<file path="config.mk">
export PLATFORM = ihp-sg13g2
export DESIGN_NAME = model_share_arb
export DESIGN_NICKNAME = d
export VERILOG_FILES = /design/src/rtl/model_share_pkg.sv /design/src/rtl/model_share_rr_pick.sv /design/src/rtl/model_share_arb.sv
export SDC_FILE = /design/constraint.sdc
export NUM_CORES = 1
export LEC_CHECK = 0
export ABC_AREA = 1
export BUFFER_PORTS_ARGS = -buffer_cell sg13g2_buf_2
export CORE_MARGIN = 30
export CORE_UTILIZATION = 40
export DETAILED_ROUTE_END_ITERATION = 16
export GPL_TIMING_DRIVEN = 0
export HOLD_SLACK_MARGIN = 0.12
export PLACE_DENSITY_LB_ADDON = 0.08
export SYNTH_ARGS = -nofsm -noshare
export SYNTH_HDL_FRONTEND = slang
export SYNTH_HIERARCHICAL = 1
export SYNTH_SLANG_ARGS = --single-unit
export TNS_END_PERCENT = 10
</file>
<file path="constraint.sdc">
create_clock -name clk -period 1 [get_ports clk]
set_input_delay 0.15 -clock clk [delete_from_list [all_inputs] [get_ports clk]]
set_output_delay 0.15 -clock clk [all_outputs]
set_load 0.05 [all_outputs]
</file>
<file path="src/rtl/model_share_pkg.sv">
// Shared types and helpers for the model_share arbiter slice.
// Optional build macro MODEL_SHARE_ARB_FIXED_PRIO_EN selects fixed priority.
package model_share_pkg;

    localparam int unsigned W_DEFAULT = 5;

    typedef enum logic [1:0] {
        IDLE  = 2'd0,
        ISSUE = 2'd1,
        WAIT  = 2'd2,
        RESP  = 2'd3
    } state_t;

    // Grant index width; never narrower than one bit.
    function automatic int unsigned grant_width(input int unsigned n_req);
        return (n_req > 2) ? $clog2(n_req) : 1;
    endfunction

endpackage

</file>
<file path="src/rtl/model_share_rr_pick.sv">
// Combinational winner selection: round-robin from ptr, or fixed lowest-index
// priority when MODEL_SHARE_ARB_FIXED_PRIO_EN is defined.
module model_share_rr_pick
    import model_share_pkg::*;
#(
    parameter int unsigned N_REQ = 2,
    parameter int unsigned IW    = grant_width(N_REQ)
) (
    input  logic [N_REQ-1:0] valid,
    input  logic [IW-1:0]    ptr,
    output logic [N_REQ-1:0] winner,
    output logic [IW-1:0]    index
);

    logic        found;
    int unsigned slot;

`ifdef MODEL_SHARE_ARB_FIXED_PRIO_EN
    logic unused_ptr;
    assign unused_ptr = ^ptr;

    always_comb begin
        winner = '0;
        index  = '0;
        found  = 1'b0;
        slot   = 0;
        for (int unsigned k = 0; k < N_REQ; k++) begin
            if (!found && valid[k]) begin
                found     = 1'b1;
                slot      = k;
                winner[k] = 1'b1;
                index     = IW'(k);
            end
        end
    end
`else
    always_comb begin
        winner = '0;
        index  = '0;
        found  = 1'b0;
        slot   = 0;
        // Walk upward from the pointer, wrapping past the top requester.
        for (int unsigned off = 0; off < N_REQ; off++) begin
            slot = (32'(ptr) + off) % N_REQ;
            if (!found && valid[slot]) begin
                found        = 1'b1;
                winner[slot] = 1'b1;
                index        = IW'(slot);
            end
        end
    end
`endif

endmodule

</file>
<file path="src/rtl/model_share_arb.sv">
// Shares one datapath unit among N_REQ requesters: accept, launch, wait, respond.
// Define MODEL_SHARE_ARB_FIXED_PRIO_EN for strict lowest-index priority.
module model_share_arb
    import model_share_pkg::*;
#(
    parameter int unsigned N_REQ = 2,
    parameter int unsigned W     = W_DEFAULT
) (
    input  logic                           clk,
    input  logic                           rst_n,
    input  logic [N_REQ-1:0]               req_valid,
    output logic [N_REQ-1:0]               req_ready,
    input  logic [N_REQ*W-1:0]             req_a,
    input  logic [N_REQ*W-1:0]             req_b,
    output logic [N_REQ-1:0]               rsp_valid,
    input  logic [N_REQ-1:0]               rsp_ready,
    output logic [W-1:0]                   rsp_a,
    output logic [W-1:0]                   rsp_b,
    output logic                           u_start,
    output logic [W-1:0]                   u_i0,
    output logic [W-1:0]                   u_i1,
    input  logic [W-1:0]                   u_o0,
    input  logic [W-1:0]                   u_o1,
    input  logic                           u_done,
    output logic                           busy,
    output logic [grant_width(N_REQ)-1:0]  grant_id
);

    localparam int unsigned GW = grant_width(N_REQ);

    state_t           state;
    logic [GW-1:0]    ptr;
    logic [GW-1:0]    next_ptr;
    logic [GW-1:0]    pick_idx;
    logic [N_REQ-1:0] pick_onehot;
    logic [W-1:0]     pick_a;
    logic [W-1:0]     pick_b;

    model_share_rr_pick #(
        .N_REQ (N_REQ),
        .IW    (GW)
    ) u_pick (
        .valid  (req_valid),
        .ptr    (ptr),
        .winner (pick_onehot),
        .index  (pick_idx)
    );

    assign pick_a   = req_a[32'(pick_idx)*W +: W];
    assign pick_b   = req_b[32'(pick_idx)*W +: W];
    assign next_ptr = (grant_id == GW'(N_REQ - 1)) ? '0 : grant_id + 1'b1;

    assign u_start = (state == ISSUE);
    assign busy    = (state != IDLE);

    always_comb begin
        req_ready = '0;
        rsp_valid = '0;
        if (state == IDLE) begin
            req_ready = pick_onehot;
        end
        if (state == RESP) begin
            rsp_valid[grant_id] = 1'b1;
        end
    end

    always_ff @(posedge clk or negedge rst_n) begin
        if (!rst_n) begin
            state    <= IDLE;
            ptr      <= '0;
            grant_id <= '0;
            u_i0     <= '0;
            u_i1     <= '0;
            rsp_a    <= '0;
            rsp_b    <= '0;
        end else begin
            case (state)
                IDLE: begin
                    // Any valid bit means the picker has a winner, so this is the handshake.
                    if (|req_valid) begin
                        u_i0     <= pick_a;
                        u_i1     <= pick_b;
                        grant_id <= pick_idx;
                        state    <= ISSUE;
                    end
                end
                ISSUE: state <= WAIT;
                WAIT: begin
                    if (u_done) begin
                        rsp_a <= u_o0;
                        rsp_b <= u_o1;
                        state <= RESP;
                    end
                end
                RESP: begin
                    if (rsp_ready[grant_id]) begin
`ifndef MODEL_SHARE_ARB_FIXED_PRIO_EN
                        ptr <= next_ptr;
`endif
                        state <= IDLE;
                    end
                end
                default: state <= IDLE;
            endcase
        end
    end

endmodule
</file>
==> impl_metrics.py, run 1 <==
metrics = {
    "run_status": {
        "status": "finished, final reports clean",
    },
    "clock_tree": {
        "cts-root-buf": "buf_4",
        "cts.sinks": 24,
        "clk_pin_slew_ns": 0.04,
        "cts-buffers-inserted": 5,
        "clock_path_buffers": 2,
        "cts-htree-levels": 2,
        "clk_latency_ns": 0.19,
        "cts_tree": "built",
    },
    "routing": {
        "wl_metal3_um": 2570,
        "wl_per_cell_um": 26.7,
        "wl_metal4_um": 12,
        "ant_nets": 0,
        "wirelength_um": 5810,
        "drt_iter0_drc": 22,
        "wl_metal2_um": 3230,
        "vias_per_cell": 5.02,
        "drc": 0,
        "vias": 1094,
        "first_pass_iters": 3,
    },
    "die": {
        "initial_core_util": 0.413,
        "num_io_pins": 64,
        "die_h_um": 134,
        "coreArea_mm2": 0.00524,
        "die_area_mm2": 0.0178,
        "die_x_um": 134,
        "fp-row-count": 19,
        "n_tap_cell": 0,
    },
    "setup_path": {
        "cp_cell_sequence": "nor2_2, inv_2, nor2_2, buf_8, buf_2, nor2_1, a21oi_2",
        "cp-end-kind": "register",
        "worstSetupPathType": "register to register",
        "slowest_delay_ns": 0.21,
        "cp_common_cell": "nor2_2",
        "cp_max_fo": 8,
        "r2r_cells": 7,
        "cp.required_ns": 1.07,
        "crit_arrival_ns": 1.01,
        "start_kind": "register",
        "cp_slowest_cell": "dfrbpq_2",
    },
    "power": {
        "p_clk_frac": 0.084,
        "p_int_uw": 2820,
        "p_sw_uw": 1770,
        "p_comb_frac": 0.463,
        "vdd_drop_max_uv": 16700,
        "seqPwrFrac": 0.453,
        "p_leak_uw": 0.161,
        "p_per_area_mw_per_mm2": 1530,
        "p_sw_frac": 0.386,
    },
    "cells_and_area": {
        "final_common_cell": "buf_2",
        "fin_util": 0.571,
        "nNetsFinal": 257,
        "area_growth_pct": 38.3,
        "n_antenna_cell": 0,
        "multi_input_area_um2": 820,
        "fillerInstances": 303,
        "instances_no_fill": 218,
        "seq_area_mm2": 0.00118,
        "final_cell_mix": "67 x buf_2, 23 x nand2_1, 21 x o21ai_1, 21 x dfrbpq_1, 14 x inv_1",
        "drive_gt1_frac": 0.459,
    },
    "timing": {
        "fanout_violations": 0,
        "maxSlewHeadroom": 0.906,
        "fmax_mhz": 1070,
        "rsz0062_at_grt": "no",
        "finalMaxSlewViolations": 0,
        "period_needed_ns": 0.933,
        "finalCritPeriodShare": 0.933,
        "setup_viol": 0,
        "tightest_slew_ns": 0.235,
        "hold_viol": 0,
        "finClkSkew_ns": 0.00133,
    },
    "grt": {
        "grt_use_total": 0.0446,
        "antenna_found_initial": 0,
        "grt_max_degree": 9,
        "grt_pass1_vias": 1171,
        "grt_overflow": 0,
        "grt_first_pass_wirelength_um": 8160,
    },
    "synthesis": {
        "yosysTopAreaCellShare": 0.544,
        "ys_seq_elements": 24,
        "ys_types": 17,
        "synth_cells": 138,
        "synthesis.nets": 175,
        "ys_seq_area_frac": 0.544,
        "yosys.area.top_type": "dfrbpq_1",
        "syn_avg_cell_area_um2": 15.7,
        "syn_area_mm2": 0.00216,
        "ys.warnings.count": 4,
        "synth_area_leaders": "dfrbpq_1 54%, o21ai_1 8.8%, nand2_1 8.4%",
    },
    "worst_hold_path": {
        "hold_path_class": "input port to register",
        "holdPathStages": 3,
    },
    "flow_run": {
        "maxCapViolCount": 0,
    },
    "placement": {
        "gp_congestion": 0.561,
        "detailed_place_hpwl_um": 4950,
        "placed_cells": 211,
        "io_buffers": 63,
    },
}
worst max-delay path: cells and delay by family (launching register included):
family,cells,cell delay [ns]
AO/OA/AOI/OAI,1,0.05
buffers and inverters,3,0.29
flip-flops,1,0.21
AND/OR/NAND/NOR,3,0.26
through the flow:
stage / power [uW] / hold slack, ns / worst slack [ns] / setup TNS (ns) / instance area (um2)
after global placement: 4040 / 0.277 / 0.0632 / 0 / 2730
after floorplan: 3460 / 0.247 / 0.0344 / 0 / 2160
after CTS: 4550 / 0.122 / 0.00477 / 0 / 2900
after detailed placement: 4130 / 0.281 / -0.0905 / -0.618 / 2810
final: 4590 / 0.132 / 0.0672 / 0 / 2990
after global routing: 4840 / 0.121 / 0.0000108 / 0 / 2990
routing by layer:
| layer | share of wire | track usage | vias to the layer above |
|---|---|---|---|
| Metal5 | 0 | 0 | - |
| Metal4 | 0.0021 | 0 | 0 |
| Metal3 | 0.44 | 0.0711 | 6 |
| Metal2 | 0.56 | 0.112 | 474 |
| Metal1 | - | - | 614 |
timing repair:
action	CTS	global route
endpoints found under the setup margin	10	19
gates resized for setup	7	15
hold endpoints to repair	0	1
pin swaps	0	2
setup buffers	0	1
hold buffers	0	1
cells by family (layout without fill, tap and decap cells):
family / count (synthesis) / count (layout) / share of synthesized area
compound gates: 33 / 33 / 0.159
buf+inv: 23 / 103 / 0.0839
flops: 24 / 24 / 0.544
simple gates: 58 / 58 / 0.214
Yosys cell counts:
library cell and count:
nand2b_1 11, dfrbpq_1 24, o21ai_1 21, nor2_2 3
nor2b_1 3, a21oi_1 4, nand2_1 25, buf_8 2
nand2_2 1, nor2_1 14, buf_1 3, buf_2 2
a21oi_2 8, inv_2 1, inv_4 1, inv_1 14
nand3_1 1
final timing paths:
kind | to | startpoint | slack, ns
min reg2reg | rsp_b[4] | rsp_b[4] | 0.29
max in group asynchronous | u_i0[1] | rst_n | 0.41
min | rsp_b[0] | u_o1[0] | 0.13
min in group asynchronous | u_i1[3] | rst_n | 0.29
max | u_i1[2] | state[0] | 0.07
max reg2reg | u_i1[2] | state[0] | 0.07
flip-flops by register name (all words and copies together), names as in the netlist:
name,cells
u_i1,5
rsp_a,5
rsp_b,5
ptr,1
grant_id,1
u_i0,5
state,2
power groups by stage:
stage	logic, uW	clock network (uW)	registers, uW
5_1_grt	2280	444	2110
2_1_floorplan	776	0	2680
6_report	2130	383	2080
3_3_place_gp	1970	0	2070
3_5_place_dp	2040	0	2080
4_1_cts	2080	400	2070
area by class of cell:
| class | instances | area share |
|---|---|---|
| buffer | 7 | 0.0297 |
| clock buffer | 5 | 0.0243 |
| inverter | 16 | 0.0316 |
| multi-input combinational | 91 | 0.274 |
| sequential | 24 | 0.395 |
| timing repair buffer | 75 | 0.245 |
Note: power is estimated with default switching activity, not from simulation.
==> run 2: changes to the inputs <==
- SYNTH_HIERARCHICAL: 1 -> not set
==> impl_metrics.py, run 2 <==
metrics = {
    "cells_and_area": {
        "nNetsFinal": 230,
        "n_antenna_cell": 0,
        "drive_gt1_frac": 0.445,
        "final_common_cell": "buf_2",
        "area_growth_pct": 37.9,
        "final_cell_mix": "65 x buf_2, 22 x a21oi_1, 22 x dfrbpq_1, 18 x nand2_1, 15 x nor2_1",
    },
    "routing": {
        "ant_nets": 0,
        "routed.top_layer": "Metal4",
        "wl_metal3_um": 2270,
        "wl_metal2_um": 3360,
        "vias": 1012,
        "wl_per_cell_um": 29.5,
        "wirelength_um": 5640,
        "first_pass_iters": 4,
        "drt_iter0_drc": 62,
        "wl_metal4_um": 11,
        "vias_per_cell": 5.30,
        "drc": 0,
    },
    "synthesis": {
        "syn_area_mm2": 0.00201,
        "ys_seq_elements": 24,
        "synthesis.nets": 151,
        "yosysTopAreaCellShare": 0.584,
        "synthFlopType": "dfrbpq_1",
        "synth_commonest_cells": "24 x dfrbpq_1, 23 x a21oi_1, 20 x nand2_1",
        "yosys.area.top_type": "dfrbpq_1",
        "synth_cells": 114,
        "ys.warnings.count": 1,
        "syn_avg_cell_area_um2": 17.7,
        "ys_types": 17,
        "ys_seq_area_frac": 0.584,
        "yosysMostFrequentCell": "dfrbpq_1",
        "synth_area_leaders": "dfrbpq_1 58%, a21oi_1 10%, mux2_1 9.0%",
    },
    "setup_path": {
        "critPathBufInv": 1,
        "cp_slowest_cell": "dfrbpq_2",
        "crit_family": "flip-flops",
        "cp_cell_sequence": "nor2_2, nand2_1, a21oi_1, buf_4",
        "worstSetupPathType": "register to primary output",
        "cp-end-kind": "primary output",
        "crit_arrival_ns": 0.77,
        "start_kind": "register",
        "cp.required_ns": 0.85,
        "slowest_delay_ns": 0.22,
        "cp_max_fo": 4,
    },
    "placement": {
        "gp_congestion": 0.548,
        "preCtsSetupSlack_ns": -0.0257,
        "io_buffers": 63,
        "detailed_place_hpwl_um": 4820,
    },
    "clock_tree": {
        "cts-htree-levels": 2,
        "cts-root-buf": "buf_4",
        "cts-buffers-inserted": 5,
        "cts.sinks": 24,
        "cts_hold_buf": 0,
        "clk_pin_slew_ns": 0.05,
        "cts_tree": "built",
        "clock_path_buffers": 2,
        "clk_latency_ns": 0.19,
        "cts_setup_buffers": 0,
    },
    "power": {
        "vdd_drop_max_uv": 18200,
        "seqPwrFrac": 0.464,
        "p_sw_uw": 1780,
        "p_per_area_mw_per_mm2": 1660,
        "p_int_uw": 2840,
        "p_sw_frac": 0.385,
        "p_clk_frac": 0.083,
        "p_leak_uw": 0.140,
        "p_comb_frac": 0.453,
        "total_power_uw": 4610,
    },
    "grt": {
        "antenna_found_initial": 0,
        "grt_overflow": 0,
        "grt_use_total": 0.0452,
        "grt_pass1_vias": 1100,
        "grt_max_degree": 9,
        "grt_first_pass_wirelength_um": 8320,
    },
    "timing": {
        "fmax_mhz": 1090,
        "tightest_slew_ns": 0.254,
        "setup_slack_ns": 0.0795,
        "setup_viol": 0,
        "maxSlewHeadroom": 0.899,
        "finalMaxSlewViolations": 0,
        "fanout_violations": 0,
        "hold_viol": 0,
        "finalCritPeriodShare": 0.920,
        "period_needed_ns": 0.920,
        "timing.hold.ws_ns": 0.135,
        "tns_ns": 0,
        "finClkSkew_ns": 0.00332,
    },
    "die": {
        "coreArea_mm2": 0.00480,
        "die_x_um": 131,
        "die_h_um": 131,
        "die_area_mm2": 0.0171,
        "fp-row-count": 18,
        "n_tap_cell": 0,
        "initial_core_util": 0.420,
        "num_io_pins": 64,
    },
    "run_status": {
        "status": "finished, final reports clean",
    },
    "worst_hold_path": {
        "hold_path_class": "input port to register",
    },
    "flow_run": {
        "maxCapViolCount": 0,
    },
}
-- run 2: what timing repair did --
action,4_1_cts,5_1_grt
resized for setup,2,10
pin swaps,0,1
setup endpoints to repair,8,19
-- run 2: final timing paths --
kind                       startpoint      endpoint  slack (ns)  cells after the start
max in group asynchronous       rst_n      rsp_a[0]        0.40                      3
setup reg to reg             state[0]      rsp_b[0]        0.08                      5
hold / removal               req_b[4]       u_i1[4]        0.14                      3
min in group asynchronous       rst_n      state[1]        0.28                      2
hold reg to reg               u_i1[4]       u_i1[4]        0.31                      2
setup / recovery             state[0]  req_ready[0]        0.08                      4
-- run 2: final cells by class --
type                       instances  area [um2]
buffer                             4        47.2
clock buffer                       5        72.6
fill                             289        2020
inverter                           8        50.8
multi-input combinational         78         760
sequential                        24        1180
timing repair buffer              72         668
-- run 2: cell families (layout without fill, tap and decap cells) --
| logic type | count (synthesis) | after routing | synth area share |
|---|---|---|---|
| flops | 24 | 24 | 0.584 |
| compound gates | 25 | 25 | 0.114 |
| mux | 10 | 10 | 0.0901 |
| simple gates | 43 | 43 | 0.163 |
| buf+inv | 12 | 89 | 0.0486 |
-- run 2: metal layers --
metal | global-route usage | up-vias
Metal1 | - | 557
Metal2 | 0.122 | 449
Metal3 | 0.0658 | 6
Metal4 | 0 | 0
Metal5 | 0 | -
-- run 2: worst min-delay path: cells and delay by family --
family                 cells  cell delay, ns
AO/OA/AOI/OAI              1            0.05
AND/OR/NAND/NOR            1            0.03
buffers and inverters      1            0.06
-- run 2: power groups by stage --
| stage | registers (uW) | logic, uW | clock network [uW] |
|---|---|---|---|
| 2_1_floorplan | 2800 | 728 | 0 |
| 6_report | 2140 | 2090 | 384 |
| 4_1_cts | 2140 | 2090 | 393 |
| 3_5_place_dp | 2140 | 2080 | 0 |
| 3_3_place_gp | 2130 | 2010 | 0 |
| 5_1_grt | 2180 | 2230 | 423 |
-- run 2: through the flow --
step | std cells | util | instance area (um2)
final | 191 | 0.579 | 2780
after global placement | 177 | 0.540 | 2590
after global routing | 191 | 0.579 | 2780
after detailed placement | 186 | 0.554 | 2660
after CTS | 191 | 0.570 | 2740
after floorplan | 114 | - | 2020
==> run 3: changes to the inputs <==
- CELL_PAD_IN_SITES_DETAIL_PLACEMENT: not set -> 0
- CELL_PAD_IN_SITES_GLOBAL_PLACEMENT: not set -> 1
- CORE_UTILIZATION: 40 -> 35
==> impl_metrics.py, run 3 (synthesis gave the netlist of run 2 again) <==
metrics = {
    "run_status": {
        "status": "finished, final reports clean",
    },
    "placement": {
        "preCtsSetupSlack_ns": -0.00701,
        "gp_congestion": 0.522,
        "detailed_place_hpwl_um": 4750,
        "io_buffers": 63,
    },
    "setup_path": {
        "rrSetupSlack_ns": 0.11,
        "cp_max_fo": 4,
        "worstSetupPathType": "register to primary output",
        "r2r_end": "rsp_a[3]",
        "cp-end-kind": "primary output",
        "crit_arrival_ns": 0.80,
        "reg2reg_from": "state[0]",
        "worst_setup_path_startpoint": "state[0]",
        "cp.required_ns": 0.85,
        "start_kind": "register",
        "r2r_cells": 5,
    },
    "routing": {
        "wl_metal2_um": 3130,
        "wl_metal3_um": 2440,
        "wirelength_um": 5640,
        "vias_per_cell": 5.10,
        "first_pass_iters": 4,
        "drt_iter0_drc": 36,
        "wl_per_cell_um": 29.1,
        "ant_nets": 0,
        "vias": 989,
        "wl_metal4_um": 69,
        "drc": 0,
    },
    "die": {
        "die_h_um": 136,
        "initial_core_util": 0.354,
        "fp-row-count": 20,
        "die_area_mm2": 0.0185,
        "n_tap_cell": 0,
        "coreArea_mm2": 0.00570,
        "num_io_pins": 64,
        "die_x_um": 136,
    },
    "power": {
        "vdd_drop_max_uv": 15700,
        "p_per_area_mw_per_mm2": 1640,
        "p_leak_uw": 0.195,
    },
    "timing": {
        "finClkSkew_ns": 0.00609,
        "fanout_violations": 0,
        "timing.hold.ws_ns": 0.130,
        "setup_slack_ns": 0.0527,
        "finalMaxSlewViolations": 0,
        "tns_ns": 0,
        "setup_viol": 0,
        "rsz0062_at_grt": "yes",
        "period_needed_ns": 0.947,
        "hold_viol": 0,
        "maxSlewHeadroom": 0.908,
        "finalCritPeriodShare": 0.947,
        "tightest_slew_ns": 0.229,
        "fmax_mhz": 1060,
    },
    "cells_and_area": {
        "final_cell_mix": "66 x buf_2, 23 x a21oi_1, 22 x dfrbpq_1, 18 x nand2_1, 15 x nor2_1",
        "nNetsFinal": 233,
        "final_common_cell": "buf_2",
        "drive_gt1_frac": 0.443,
        "area_growth_pct": 39.8,
        "n_antenna_cell": 0,
    },
    "grt": {
        "antenna_found_initial": 0,
        "grt_first_pass_wirelength_um": 8100,
        "grt_max_degree": 9,
        "grt_overflow": 0,
        "grt_use_total": 0.0426,
        "grt_pass1_vias": 1113,
    },
    "clock_tree": {
        "cts-buffers-inserted": 5,
        "clock_path_buffers": 2,
        "cts_tree": "built",
        "cts.sinks": 24,
        "cts-root-buf": "buf_4",
        "clk_latency_ns": 0.19,
        "clk_pin_slew_ns": 0.05,
        "cts-htree-levels": 2,
    },
    "worst_hold_path": {
        "hold_path_class": "input port to register",
        "min_to": "u_i0[4]",
        "holdPathStages": 3,
        "hp-start": "req_a[4]",
    },
    "flow_run": {
        "maxCapViolCount": 0,
    },
}
[run 3: per-stage QoR]
| step | power (uW) | instances | cell area (um2) | util |
|---|---|---|---|---|
| after floorplan | 3530 | 114 | 2020 | - |
| after global placement | 4150 | 177 | 2590 | 0.455 |
| after detailed placement | 4210 | 186 | 2660 | 0.467 |
| after CTS | 4620 | 192 | 2760 | 0.484 |
| after global routing | 4850 | 194 | 2820 | 0.494 |
| final | 4610 | 194 | 2820 | 0.494 |
[run 3: critical path: stages, from the launching register on]
cell and delay [ns]:
dfrbpq_2 0.22, nor2_2 0.09, nand2_1 0.06, a21oi_1 0.11, buf_8 0.12
[run 3: report_power, final]
group          switching [uW]  internal [uW]  total [uW]
combinational            1370            708        2080
sequential                177           1960        2140
clock                     199            184         383
[run 3: per-layer routing]
layer / part of all wire / global-route usage
Metal5: 0 / 0
Metal4: 0.012 / 0
Metal2: 0.55 / 0.104
Metal3: 0.43 / 0.0699
[run 3: final cells by class]
type                            count  area [um2]
Inverter                            8        52.6
Fill cell                         353        2880
Clock buffer                        5        72.6
Timing Repair Buffer               75         709
Buffer                              4        47.2
Sequential cell                    24        1180
Multi-Input combinational cell     78         755
[run 3: worst max path at each step]
stage              endpoint  slack (ns)  cells after the start
3_5_place_dp       rsp_b[4]      -0.007                      5
6_report       req_ready[0]        0.05                      4
3_3_place_gp        u_i1[1]        0.16                      5
4_1_cts        rsp_valid[0]      -0.005                      3
2_1_floorplan           ptr        0.02                      3
5_1_grt        req_ready[0]      -0.003                      4
[run 3: repair_timing]
action,CTS,global route
resized for setup,3,11
hold buffers,1,0
setup buffers,0,2
pin swaps,0,1
endpoints found under the hold margin,1,0
setup endpoints to repair,16,20
